`src/rtl/csa_multiword_arbiter.sv`:
```
// Two-requester round-robin front end that streams multi-limb additions
// through one shared carry-select adder, one limb per cycle.

module carry_select_adder #(
  parameter int WIDTH      = 8,
  parameter int BLOCK_SIZE = 4
) (
  input  logic [WIDTH-1:0] i_a,
  input  logic [WIDTH-1:0] i_b,
  input  logic             i_cin,
  output logic [WIDTH-1:0] o_sum,
  output logic             o_cout
);

  localparam int NB = WIDTH / BLOCK_SIZE;
  localparam int BS = BLOCK_SIZE;

  logic [NB:0] w_c;

  assign w_c[0] = i_cin;

  // Each block precomputes both carry-in cases; the ripple only muxes.
  for (genvar g = 0; g < NB; g++) begin : g_blk
    logic [BS:0] w_s0;
    logic [BS:0] w_s1;

    assign w_s0 = {1'b0, i_a[g*BS +: BS]}
                + {1'b0, i_b[g*BS +: BS]};
    assign w_s1 = {1'b0, i_a[g*BS +: BS]}
                + {1'b0, i_b[g*BS +: BS]}
                + (BS+1)'(1);

    assign o_sum[g*BS +: BS] = w_c[g] ? w_s1[BS-1:0]
                                      : w_s0[BS-1:0];
    assign w_c[g+1] = w_c[g] ? w_s1[BS] : w_s0[BS];
  end

  assign o_cout = w_c[NB];

endmodule

module csa_multiword_arbiter #(
  parameter int WIDTH      = 8,
  parameter int BLOCK_SIZE = 4,
  parameter int LIMBS      = 4
) (
  input  logic                   clk,
  input  logic                   rst_n,
  input  logic                   req0_valid,
  output logic                   req0_ready,
  input  logic [WIDTH*LIMBS-1:0] req0_a,
  input  logic [WIDTH*LIMBS-1:0] req0_b,
  input  logic                   req0_cin,
  input  logic                   req1_valid,
  output logic                   req1_ready,
  input  logic [WIDTH*LIMBS-1:0] req1_a,
  input  logic [WIDTH*LIMBS-1:0] req1_b,
  input  logic                   req1_cin,
  output logic                   rsp_valid,
  input  logic                   rsp_ready,
  output logic                   rsp_id,
  output logic [WIDTH*LIMBS-1:0] rsp_sum,
  output logic                   rsp_cout
);

  localparam int OPW = WIDTH * LIMBS;
  localparam int CW  = (LIMBS > 1) ? $clog2(LIMBS) : 1;
  localparam logic [CW-1:0] LAST = CW'(LIMBS - 1);

  typedef enum logic [1:0] {
    S_IDLE,
    S_RUN,
    S_DONE
  } state_t;

  state_t          r_state;
  logic            r_last;
  logic            r_carry;
  logic            r_id;
  logic            r_cout;
  logic            r_valid;
  logic [CW-1:0]   r_cnt;
  logic [OPW-1:0]  r_a;
  logic [OPW-1:0]  r_b;
  logic [WIDTH-1:0] r_sum [LIMBS];

  logic [WIDTH-1:0] w_a_l [LIMBS];
  logic [WIDTH-1:0] w_b_l [LIMBS];
  logic [WIDTH-1:0] w_sum;
  logic             w_cout;
  logic             w_g0;
  logic             w_g1;
  logic             w_idle;
  logic             w_acc;

  for (genvar i = 0; i < LIMBS; i++) begin : g_limb
    assign w_a_l[i] = r_a[i*WIDTH +: WIDTH];
    assign w_b_l[i] = r_b[i*WIDTH +: WIDTH];
    assign rsp_sum[i*WIDTH +: WIDTH] = r_sum[i];
  end

  // r_last names the previous winner; the other side wins a tie.
  assign w_g0   = req0_valid & (~req1_valid | r_last);
  assign w_g1   = req1_valid & (~req0_valid | ~r_last);
  assign w_idle = (r_state == S_IDLE);
  assign w_acc  = w_idle & (w_g0 | w_g1);

  assign req0_ready = w_idle & w_g0;
  assign req1_ready = w_idle & w_g1;
  assign rsp_valid  = r_valid;
  assign rsp_id     = r_id;
  assign rsp_cout   = r_cout;

  carry_select_adder #(
    .WIDTH      (WIDTH),
    .BLOCK_SIZE (BLOCK_SIZE)
  ) u_csa (
    .i_a    (w_a_l[r_cnt]),
    .i_b    (w_b_l[r_cnt]),
    .i_cin  (r_carry),
    .o_sum  (w_sum),
    .o_cout (w_cout)
  );

  always_ff @(posedge clk or negedge rst_n) begin
    if (!rst_n) begin
      r_state <= S_IDLE;
      r_last  <= 1'b1;
      r_carry <= 1'b0;
      r_id    <= 1'b0;
      r_cout  <= 1'b0;
      r_valid <= 1'b0;
      r_cnt   <= '0;
      r_a     <= '0;
      r_b     <= '0;
      for (int i = 0; i < LIMBS; i++) begin
        r_sum[i] <= '0;
      end
    end else begin
      unique case (r_state)
        S_IDLE: begin
          if (w_acc) begin
            r_a     <= w_g1 ? req1_a : req0_a;
            r_b     <= w_g1 ? req1_b : req0_b;
            r_carry <= w_g1 ? req1_cin : req0_cin;
            r_id    <= w_g1;
            r_last  <= w_g1;
            r_cnt   <= '0;
            r_state <= S_RUN;
          end
        end
        S_RUN: begin
          r_sum[r_cnt] <= w_sum;
          r_carry      <= w_cout;
          if (r_cnt == LAST) begin
            r_cnt   <= '0;
            r_cout  <= w_cout;
            r_valid <= 1'b1;
            r_state <= S_DONE;
          end else begin
            r_cnt <= r_cnt + CW'(1);
          end
        end
        S_DONE: begin
          if (rsp_ready) begin
            r_valid <= 1'b0;
            r_state <= S_IDLE;
          end
        end
        default: r_state <= S_IDLE;
      endcase
    end
  end

endmodule

```
`config.mk`:
```
export PLATFORM = asap7
export DESIGN_NAME = csa_multiword_arbiter
export DESIGN_NICKNAME = d
export VERILOG_FILES = /design/src/rtl/csa_multiword_arbiter.sv
export SDC_FILE = /design/constraint.sdc
export NUM_CORES = 1
export LEC_CHECK = 0
export BUFFER_PORTS_ARGS = -buffer_cell BUFx2_ASAP7_75t_R
export CORE_ASPECT_RATIO = 1.4
export CORE_MARGIN = 1
export CORE_UTILIZATION = 55
export CORNER = TC
export DETAILED_ROUTE_END_ITERATION = 7
export PLACE_DENSITY = 0.82
export SLEW_MARGIN = 5
export SYNTH_ARGS = -nofsm -noshare
export SYNTH_HDL_FRONTEND = slang
export SYNTH_SLANG_ARGS = --single-unit
```
`constraint.sdc`:
```
# times in ps, capacitances in fF
create_clock -name clk -period 1584 [get_ports clk]
set_input_delay 237.6 -clock clk [delete_from_list [all_inputs] [get_ports clk]]
set_output_delay 237.6 -clock clk [all_outputs]
set_load 1 [all_outputs]
```
# Word-level counts from Yosys, hierarchy flattened
# Cells that the tools add are included.
dict set report word_totals {
  latchBits 0
  out_inout_bits 37
  mem_bits_rw 0
  inputBits 135
  memories 0
  romBits 0
  elab_cells 75
  register_bits 105
}
dict set report op_classes {
  addsub 5
  n_eq_ne 6
  n_shift 0
  reduce_logical 9
  mux 28
  mul 0
  bitwise 12
  order_cmp 2
  n_div 0
}
# op n
set ops {}
lappend ops {{two-way mux 32 bit} 2}
lappend ops {{two-way mux 8 bit} 5}
lappend ops {{binary-select mux 8 bit (select 2 bit)} 2}
lappend ops {{bitwise mux 32 bit} 1}
lappend ops {{demux 8 bit (select 2 bit)} 1}
lappend ops {{adder 4 x 4 -> 5 bit} 2}
lappend ops {{adder 5 x 1 -> 5 bit (second input constant)} 2}
lappend ops {{two-way mux 2 bit} 5}
lappend ops {{two-way mux 4 bit} 2}
lappend ops {{two-way mux 1 bit} 6}
lappend ops {{case mux 2 bit (3 select lines)} 1}
lappend ops {{AND reduction 2 bit} 3}
lappend ops {{AND reduction 3 bit} 2}
lappend ops {{AND 1 bit} 5}
lappend ops {{== test 2 bit (second input constant)} 2}
lappend ops {{inequality test 2 bit (second input constant)} 2}
lappend ops {{case mux 1 bit (2 select lines)} 2}
lappend ops {{case mux 2 bit (2 select lines)} 1}
lappend ops {{nonzero test 2 bit} 2}
lappend ops {{>= comparator 3 bit (second input constant)} 1}
lappend ops {{less-than comparator 3 x 1 -> 1 bit (second input constant)} 1}
lappend ops {{inverter 1 bit} 3}
lappend ops {{inverter 2 -> 3 bit} 1}
lappend ops {{bitwise OR 1 bit} 3}
lappend ops {{5 further kinds} 5}

# Logic depth before layout (Yosys ltp)
# Gate-level depths: netlist of the first run.
dict set report logic_depth {
  depth_word 9
  ltp_mapped 16
  mapped_depth_nobuf 13
}

# By module
# A second synthesis of the first run with hierarchy kept.
dict set report unflattened {
  hier_cells 707
  hier_area_um2 97.584
}
# module area_each_um2 cells_per_inst seq_area_each_um2 instances
set modules_own_cells {}
lappend modules_own_cells {csa_multiword_arbiter 91.941 661 39.803 1}
lappend modules_own_cells {carry_select_adder 5.642 46 0.000 1}

# Worst setup path after synthesis of the first run
# OpenSTA, ideal clock, no wires.
dict set report synth_timing {
  kind {input-to-output}
  start {input port req1_valid}
  end {output port req1_ready}
  cell_stages 4
  arrival_ps 336.9
  n_path_buf 1
  t_required_ps 1346.4
  slack_ps 1009.5
  cell_sequence {INVx1 AOI21x1 BUFx2 AND2x2}
}
dict set report synth_between {
  elab_chain_len 2
}
# element line
set synth_rtl {}
lappend synth_rtl {{start: declaration} 54} ;# input logic req1_valid,
lappend synth_rtl {{AND 1 bit} 104} ;# assign w_g1 = req1_valid & (~req0_valid | ~r_last);
lappend synth_rtl {{AND 1 bit} 109} ;# assign req1_ready = w_idle & w_g1;
lappend synth_rtl {{end: declaration} 55} ;# output logic req1_ready,
# Every way passes these cells.

# Worst setup path after layout of the first run
dict set report layout_timing {
  start {register r_cnt[0]}
  end {register r_sum, in the netlist rsp_sum[15]}
}
dict set report layout_between {
  elab_chain_len 9
  elab_cells_between_ends 19
  classes_between {add/sub (4); order compare (2); mux (11); bitwise (1); reduce/logical (1)}
}
# element line
set layout_rtl {}
lappend layout_rtl {{start: declaration} 82} ;# logic [CW-1:0] r_cnt;
lappend layout_rtl {{start signal: assignment} 161} ;# r_cnt <= r_cnt + CW'(1);
lappend layout_rtl {{inverter 2 -> 3 bit (implied by the code) *} {118, 119, 153}}
lappend layout_rtl {{binary-select mux 8 bit (select 2 bit) (on tied branches)} {118, 119}}
lappend layout_rtl {{two-way mux 8 bit (on tied branches) (2 in a row)} {118, 119}}
lappend layout_rtl {{adder 4 x 4 -> 5 bit} {28, 30}}
lappend layout_rtl {{adder 5 x 1 -> 5 bit} 31} ;# + (BS+1)'(1);
lappend layout_rtl {{two-way mux 1 bit} 35} ;# assign w_c[g+1] = w_c[g] ? w_s1[BS] : w_s0[BS];
lappend layout_rtl {{two-way mux 4 bit} 33} ;# assign o_sum[g*BS +: BS] = w_c[g] ? w_s1[BS-1:0]
lappend layout_rtl {{bitwise mux 32 bit *} 153} ;# r_sum[r_cnt] <= w_sum;
lappend layout_rtl {{end signal: indexed assignment} 153}
lappend layout_rtl {{end: declaration} 85} ;# logic [WIDTH-1:0] r_sum [LIMBS];
# Every way passes the cells marked *; elsewhere a longest branch is shown, timed or not. The select of a mux whose other input is x is not followed.
# A chain may end at the register's enable or synchronous reset.

==> results of run 1 <==
[registers in the layout, indices dropped and copies added (netlist names)]
register,flops
r_a,32
r_b,32
rsp_sum,32
r_cnt,2
r_state,2
r_carry,1
r_last,1
rsp_cout,1
rsp_id,1
rsp_valid,1
[per-layer routing]
metal  global-route usage  vias to the layer above  wire length (microns)
M1                      -                     2797                      -
M2                 0.1993                     3844                    602
M3                 0.2212                      414                   1059
M4                0.03147                      115                    182
M5                0.04089                        0                    109
M6                      0                        0                      0
M7                      0                        -                      0
[through the flow]
stage	std cells	utilization	cell area, sq um	hold WS (ps)
floorplan	832	-	102.6	55.33
global placement	1076	0.6550	115.2	57.30
CTS	1092	0.6648	116.9	56.52
finish	1092	0.6648	116.9	55.81
detailed placement	1076	0.6550	115.2	58.00
global route	1092	0.6648	116.9	58.14
[logic make-up after synthesis]
group / Yosys count / share of synthesized area
other: 1 / 0.0004460
flip-flops: 105 / 0.4058
AO/OA/AOI/OAI: 262 / 0.3132
XOR/XNOR: 7 / 0.01160
buffers and inverters: 169 / 0.09336
AND/OR/NAND/NOR: 177 / 0.1625
adder cells (fa/ha/maj): 7 / 0.01308
[layout by cell type (no fill, tap or decap), types with 2 or more instances in the layout]
cell,instances
AND2x2,57
AO21x2,2
AO21x1,46
BUFx2,172
OA31x2,5
AOI21x1,59
NOR2x1,3
AND2x4,3
MAJx2,2
TIEHIx1,105
AND3x1,3
OA211x2,69
OA21x2,45
AOI211x1,4
OAI22x1,4
XNOR2x2,5
BUFx3,5
FAx1,5
NAND2x1,76
OR2x2,8
OR3x1,21
AO211x2,8
INVx4,3
INVx1,119
AND4x1,2
OAI21x1,9
BUFx4,9
DFFASRHQNx1,105
AO221x1,6
AO32x1,2
[path summary, 6_finish.rpt]
check,end,slack [ps],cells past startpoint
min in group asynchronous,r_b[3],178,1
worst min-delay path,r_a[15],56,1
worst max register to register,rsp_sum[15],922,14
worst max-delay path,rsp_sum[15],922,14
max in group asynchronous,r_last,1213,2
worst min register to register,r_a[15],56,1
[area by class of cell]
class,count,area share
tie cells,105,0.03928
repair buffers,176,0.1110
inverters,121,0.04589
well taps,116,0.02893
flip-flops and latches,105,0.3404
clock buffers,13,0.01234
multi-input cells,453,0.4198
clock inverters,3,0.002369
==> results.md, run 1 <==
- PostCTS Resize Cnt: 0
- Syn Area/Cell: approximately 0.13 sq um
- CTS Root Cell: BUFx4
- # IOs: approximately 170
- Slew margin rel.: 0.1516
- DP Worst Slack: slightly above 900 ps
- Final hold vios: 0
- Register area share after synthesis: 0.4058
- Max Cap Viol: 0
- Status: finished, final reports clean
- Yosys warns: 1
- Worst Setup Path Type: register to register
- Die width: 13.29 microns
- IO Port Bufs: between 150 and 200
- 1st-pass router iterations: 4
- DRC: 0
- Number of antenna diodes: 0
- Clk buf depth: 2
- WL per Instance: between 1.5 and 2 microns
- HP Class: register to register
- Share of the synthesized area in the top cell type: 0.4058
- Initial DRC count: 164
- First-pass GRT wire length: between 3000 and 4000 microns
- Unique masters post-synth: just over 40
- Setup crit start kind: register
- RSZ-0062 raised after global routing: false
- Aggregate routed wire length: just under 2000 microns
- Clock sinks: between 100 and 150
- Proportion of layout cells with a drive suffix above 1: 0.4119
- Origin of the worst setup path: r_cnt[0]
- Yosys reg bits: ~110
- Cells after Synth: 728
- Register area: 39.80 sq um
- Top_reg_cell synth: DFFASRHQNx1
- Starting Density: 0.5576
- Global placer's final weighted congestion: 0.5596
- Area Overhead vs Synth: 19.22%
- Setup TNS: 0 ps
- Mapped Area: 98.08 sq um
- Setup Skew: ~5.7 ps
- Worst setup margin: ~900 ps
- Top post-synthesis cells by area: DFFASRHQNx1 (41%), OA211x2 (8.2%), AOI21x1 (7.0%)
- CP Data Required Time: ~1600 ps
- R2r startpoint: r_cnt[0]
- Post-synth top cells: INVx1 (119), DFFASRHQNx1 (105), NAND2x1 (76)
- Critical path endpoint category: register
- H-Tree Depth: 3
- CP bufs+invs: 2
- Chip height: ~18 microns
- Core area: around 180 sq um
- Final Setup Violations: 0
- Post-layout minimum cycle time: 661.9 ps
- Fill cells: between 900 and 1k
- Setup bufs post-CTS: 0
- Critical Path, Cell by Cell: BUFx3, OR2x2, OAI21x1, AO21x1, NAND2x1, AO21x1, OAI21x1, MAJx2, FAx1, AND4x1, INVx1, OR5x1, OA211x2, OAI22x1
- Post-DP HPWL: roughly 1600 microns
- Multi-input gate area: between 40 and 50 sq um
- Latest clock arrival within the worst-skew pair: ~70 ps
- Hold path start: r_a[15]
- Slew @ Worst Pin: 271.5 ps
- Pin count of the biggest net entering global routing: approximately 90
- Max-slew violation count: 0
- ANT nets after route: 0
- CTS buffer count: 9
- Async set-reset flop share out of synthesis: 1.000
- CTS tree: done
- Vias in the first global route: ~6.5k
- Die footprint: approximately 240 sq um
- Nets: 1111
- Crit-path max cell delay: about 130 ps
- # hold bufs at CTS: 0
- Period utilization: 0.4179
- Top delay family on crit path: simple AND/OR/NAND/NOR gates
- Area leader, netlist: DFFASRHQNx1
- Core Rows: 58
- Top-count cell post-synth: INVx1
- Cell at the slowest stage of the critical path: FAx1
- Vias per cell: 6.566
- F_max: roughly 1.5 GHz
- All-layer global routing usage: 0.1008
- CTS clk-pin slew, worst paths: around 29 ps
- Grt total ovfl: 0
- Total number of vias: just over 7k
- Worst path arrival time: slightly above 700 ps
- Worst Path Max Fanout: 48
Power of run 1 is not shown: default switching activity piles up to over one toggle a cycle in this logic, so the estimate is an artifact.
==> inputs of run 2 (changes only) <==
Settings changed: CORE_UTILIZATION 55 to 50, PLACE_DENSITY 0.82 to 0.78.
Clock period 1584 ps to 560 ps, I/O delays scaled along.
==> run 2 against run 1 <==
  * Fmax increased by 24%
  * Final area up 1.3%
  * Core utilization down 5.4 points
  * Global-route usage decreased by 0.41 points
  * Die area is 8.6% higher
  * Critical path depth did not move
  * Highest routed layer unchanged
  * Clock skew down 0.63 ps
  * Final cell count increased by 1.8%
  * Via count up 0.73%
  * Critical path type unchanged
==> results.md, run 2 (synthesis results as in run 1) <==
- Status: finished, final reports clean
- Vias per cell: 6.495 (-1.1%)
- All-layer global routing usage: 0.09668 (-0.004108)
- DP Worst Slack: 35.04 ps (-899.7 ps)
- CP Data Required Time: 606 ps (-1025 ps)
- Proportion of layout cells with a drive suffix above 1: 0.4202 (+0.008317)
- Critical Path, Cell by Cell: BUFx6f, AND2x2, AO211x2, AND2x2, OR2x2, MAJx2, FAx1, INVx1, FAx1, AND4x1, INVx1, OR5x1, OA211x2, OAI22x1
- Max Cap Viol: 0 (unchanged)
- Aggregate routed wire length: 2032 microns (+4.0%)
- Register area: 39.80 sq um (unchanged)
- Max-slew violation count: 0 (unchanged)
- Final hold vios: 0 (unchanged)
- Slew @ Worst Pin: 258.5 ps (-12.99 ps)
- ANT nets after route: 0 (unchanged)
- Chip height: 18.57 microns (+4.3%)
- CTS tree: done
- PostCTS Resize Cnt: 0 (unchanged)
- # IOs: 172 (unchanged)
- Worst setup margin: 26.49 ps (-895.6 ps)
- Setup bufs post-CTS: 0 (unchanged)
- Post-layout minimum cycle time: 533.5 ps (-128.4 ps)
- Final Setup Violations: 0 (unchanged)
- R2r startpoint: r_cnt[0]
- Core Rows: 61 (+5.2%)
- Number of antenna diodes: 0 (unchanged)
- IO Port Bufs: 171 (unchanged)
- Worst R2R End: rsp_sum[7]
- Post-DP HPWL: 1643 microns (+5.5%)
- Setup TNS: 0 ps (unchanged)
- Critical path endpoint category: register
- Worst Path Max Fanout: 39 (-19%)
- Cell at the slowest stage of the critical path: DFFASRHQNx1
- HP Class: input port to asynchronous set/reset pin
- Most common library cell in the layout ignoring fill and taps: BUFx2
- Core area: 193.9 sq um (+10%)
- Die width: 13.84 microns (+4.1%)
- Starting Density: 0.5059 (-0.05174)
- Area Overhead vs Synth: 20.77%
- Global placer's final weighted congestion: 0.5787 (+3.4%)
- Total number of vias: 7222 (+0.73%)
- CTS Root Cell: BUFx4
- Crit-path max cell delay: 77 ps (-57 ps)
- Origin of the worst setup path: r_cnt[0]
- Clk buf depth: 2 (unchanged)
- H-Tree Depth: 3 (unchanged)
- Worst path arrival time: 579 ps (-129 ps)
- Slew margin rel.: 0.1922 (+0.04059)
- Clock sinks: 105 (unchanged)
- Multi-input gate area: 49.09 sq um (unchanged)
- Initial DRC count: 220 (+34%)
- Die footprint: 256.9 sq um (+8.6%)
- Fill cells: 1037 (+7.7%)
- Setup crit start kind: register
- F_max: 1.874 GHz (+24%)
- Latest clock arrival within the worst-skew pair: 67 ps (-2 ps)
- First-pass GRT wire length: 3237 microns (+4.2%)
- R2R Setup Slk: 26 ps (-896 ps)
- Setup Skew: 5.075 ps (-0.6256 ps)
- DRC: 0 (unchanged)
- RSZ-0062 raised after global routing: false
- CTS clk-pin slew, worst paths: 29 ps (about the same)
- Vias in the first global route: 6921 (+5.8%)
- Nets: 1125 (+1.3%)
- Most frequent cells in the layout: BUFx2 (173), INVx1 (119), DFFASRHQNx1 (105), TIEHIx1 (105), NAND2x1 (76)
- Grt total ovfl: 0 (unchanged)
- 1st-pass router iterations: 4 (unchanged)
- Worst Setup Path Type: register to register
- CTS buffer count: 9 (unchanged)
- Path depth of the worst reg2reg path: 14 (unchanged)
- WL per Instance: 1.827 microns (+2.1%)
- Period utilization: 0.9527 (+0.5348)
- # hold bufs at CTS: 0 (unchanged)
- Pin count of the biggest net entering global routing: 75 (-18%)
==> run 2: cell types whose count changed in the layout (fill, tap and decap cells not counted) <==
cell	before	now
BUFx2	172	173
BUFx3	5	13
BUFx8	1	0
INVx3	1	2
BUFx10	1	0
BUFx6f	1	7
==> run 2: cell type report <==
type | count | share of cell area
clock inverter | 4 | 0.002954
tie | 105 | 0.03877
sequential | 105 | 0.3360
multi-input combinational | 453 | 0.4145
timing repair buffer | 190 | 0.1228
clock buffer | 12 | 0.009601
tap | 122 | 0.03003
inverter | 121 | 0.04530
==> run 2: worst max-delay path by stage <==
stage	end	slack, ps	cells past startpoint
finish	rsp_sum[7]	26	14
CTS	rsp_sum[7]	34	14
global placement	rsp_sum[31]	41	14
floorplan	rsp_sum[31]	2	15
detailed placement	rsp_sum[31]	35	14
global route	rsp_sum[7]	13	14
==> run 2: critical path: cells and delay by family, from the launching register on <==
kind	cells	cell delay, ps
adders and majority gates	3	102
and+or+nand+nor	5	176
AOI/OAI and AO/OA	3	81
buffers and inverters	3	65
DFF	1	77
==> run 2: metrics by stage <==
stage                     instance area (sq um)  cells  utilization  hold slack [ps]
after floorplan                           102.7    832            -            55.33
after global placement                    117.0   1096       0.6032            58.20
after detailed placement                  117.0   1096       0.6032            58.59
after CTS                                 118.4   1112       0.6109            45.64
after global routing                      118.4   1112       0.6109            44.34
final                                     118.4   1112       0.6109            43.60
==> run 2: metal layers <==
metal  global-route usage  wire [microns]  part of all wire
M7                      0               0                 0
M5                0.03903             119             0.059
M2                 0.1819             616              0.30
M6                      0               0                 0
M4                0.02901             189             0.093
M3                 0.2202            1106              0.54
Power of run 2 is left out for the same reason.
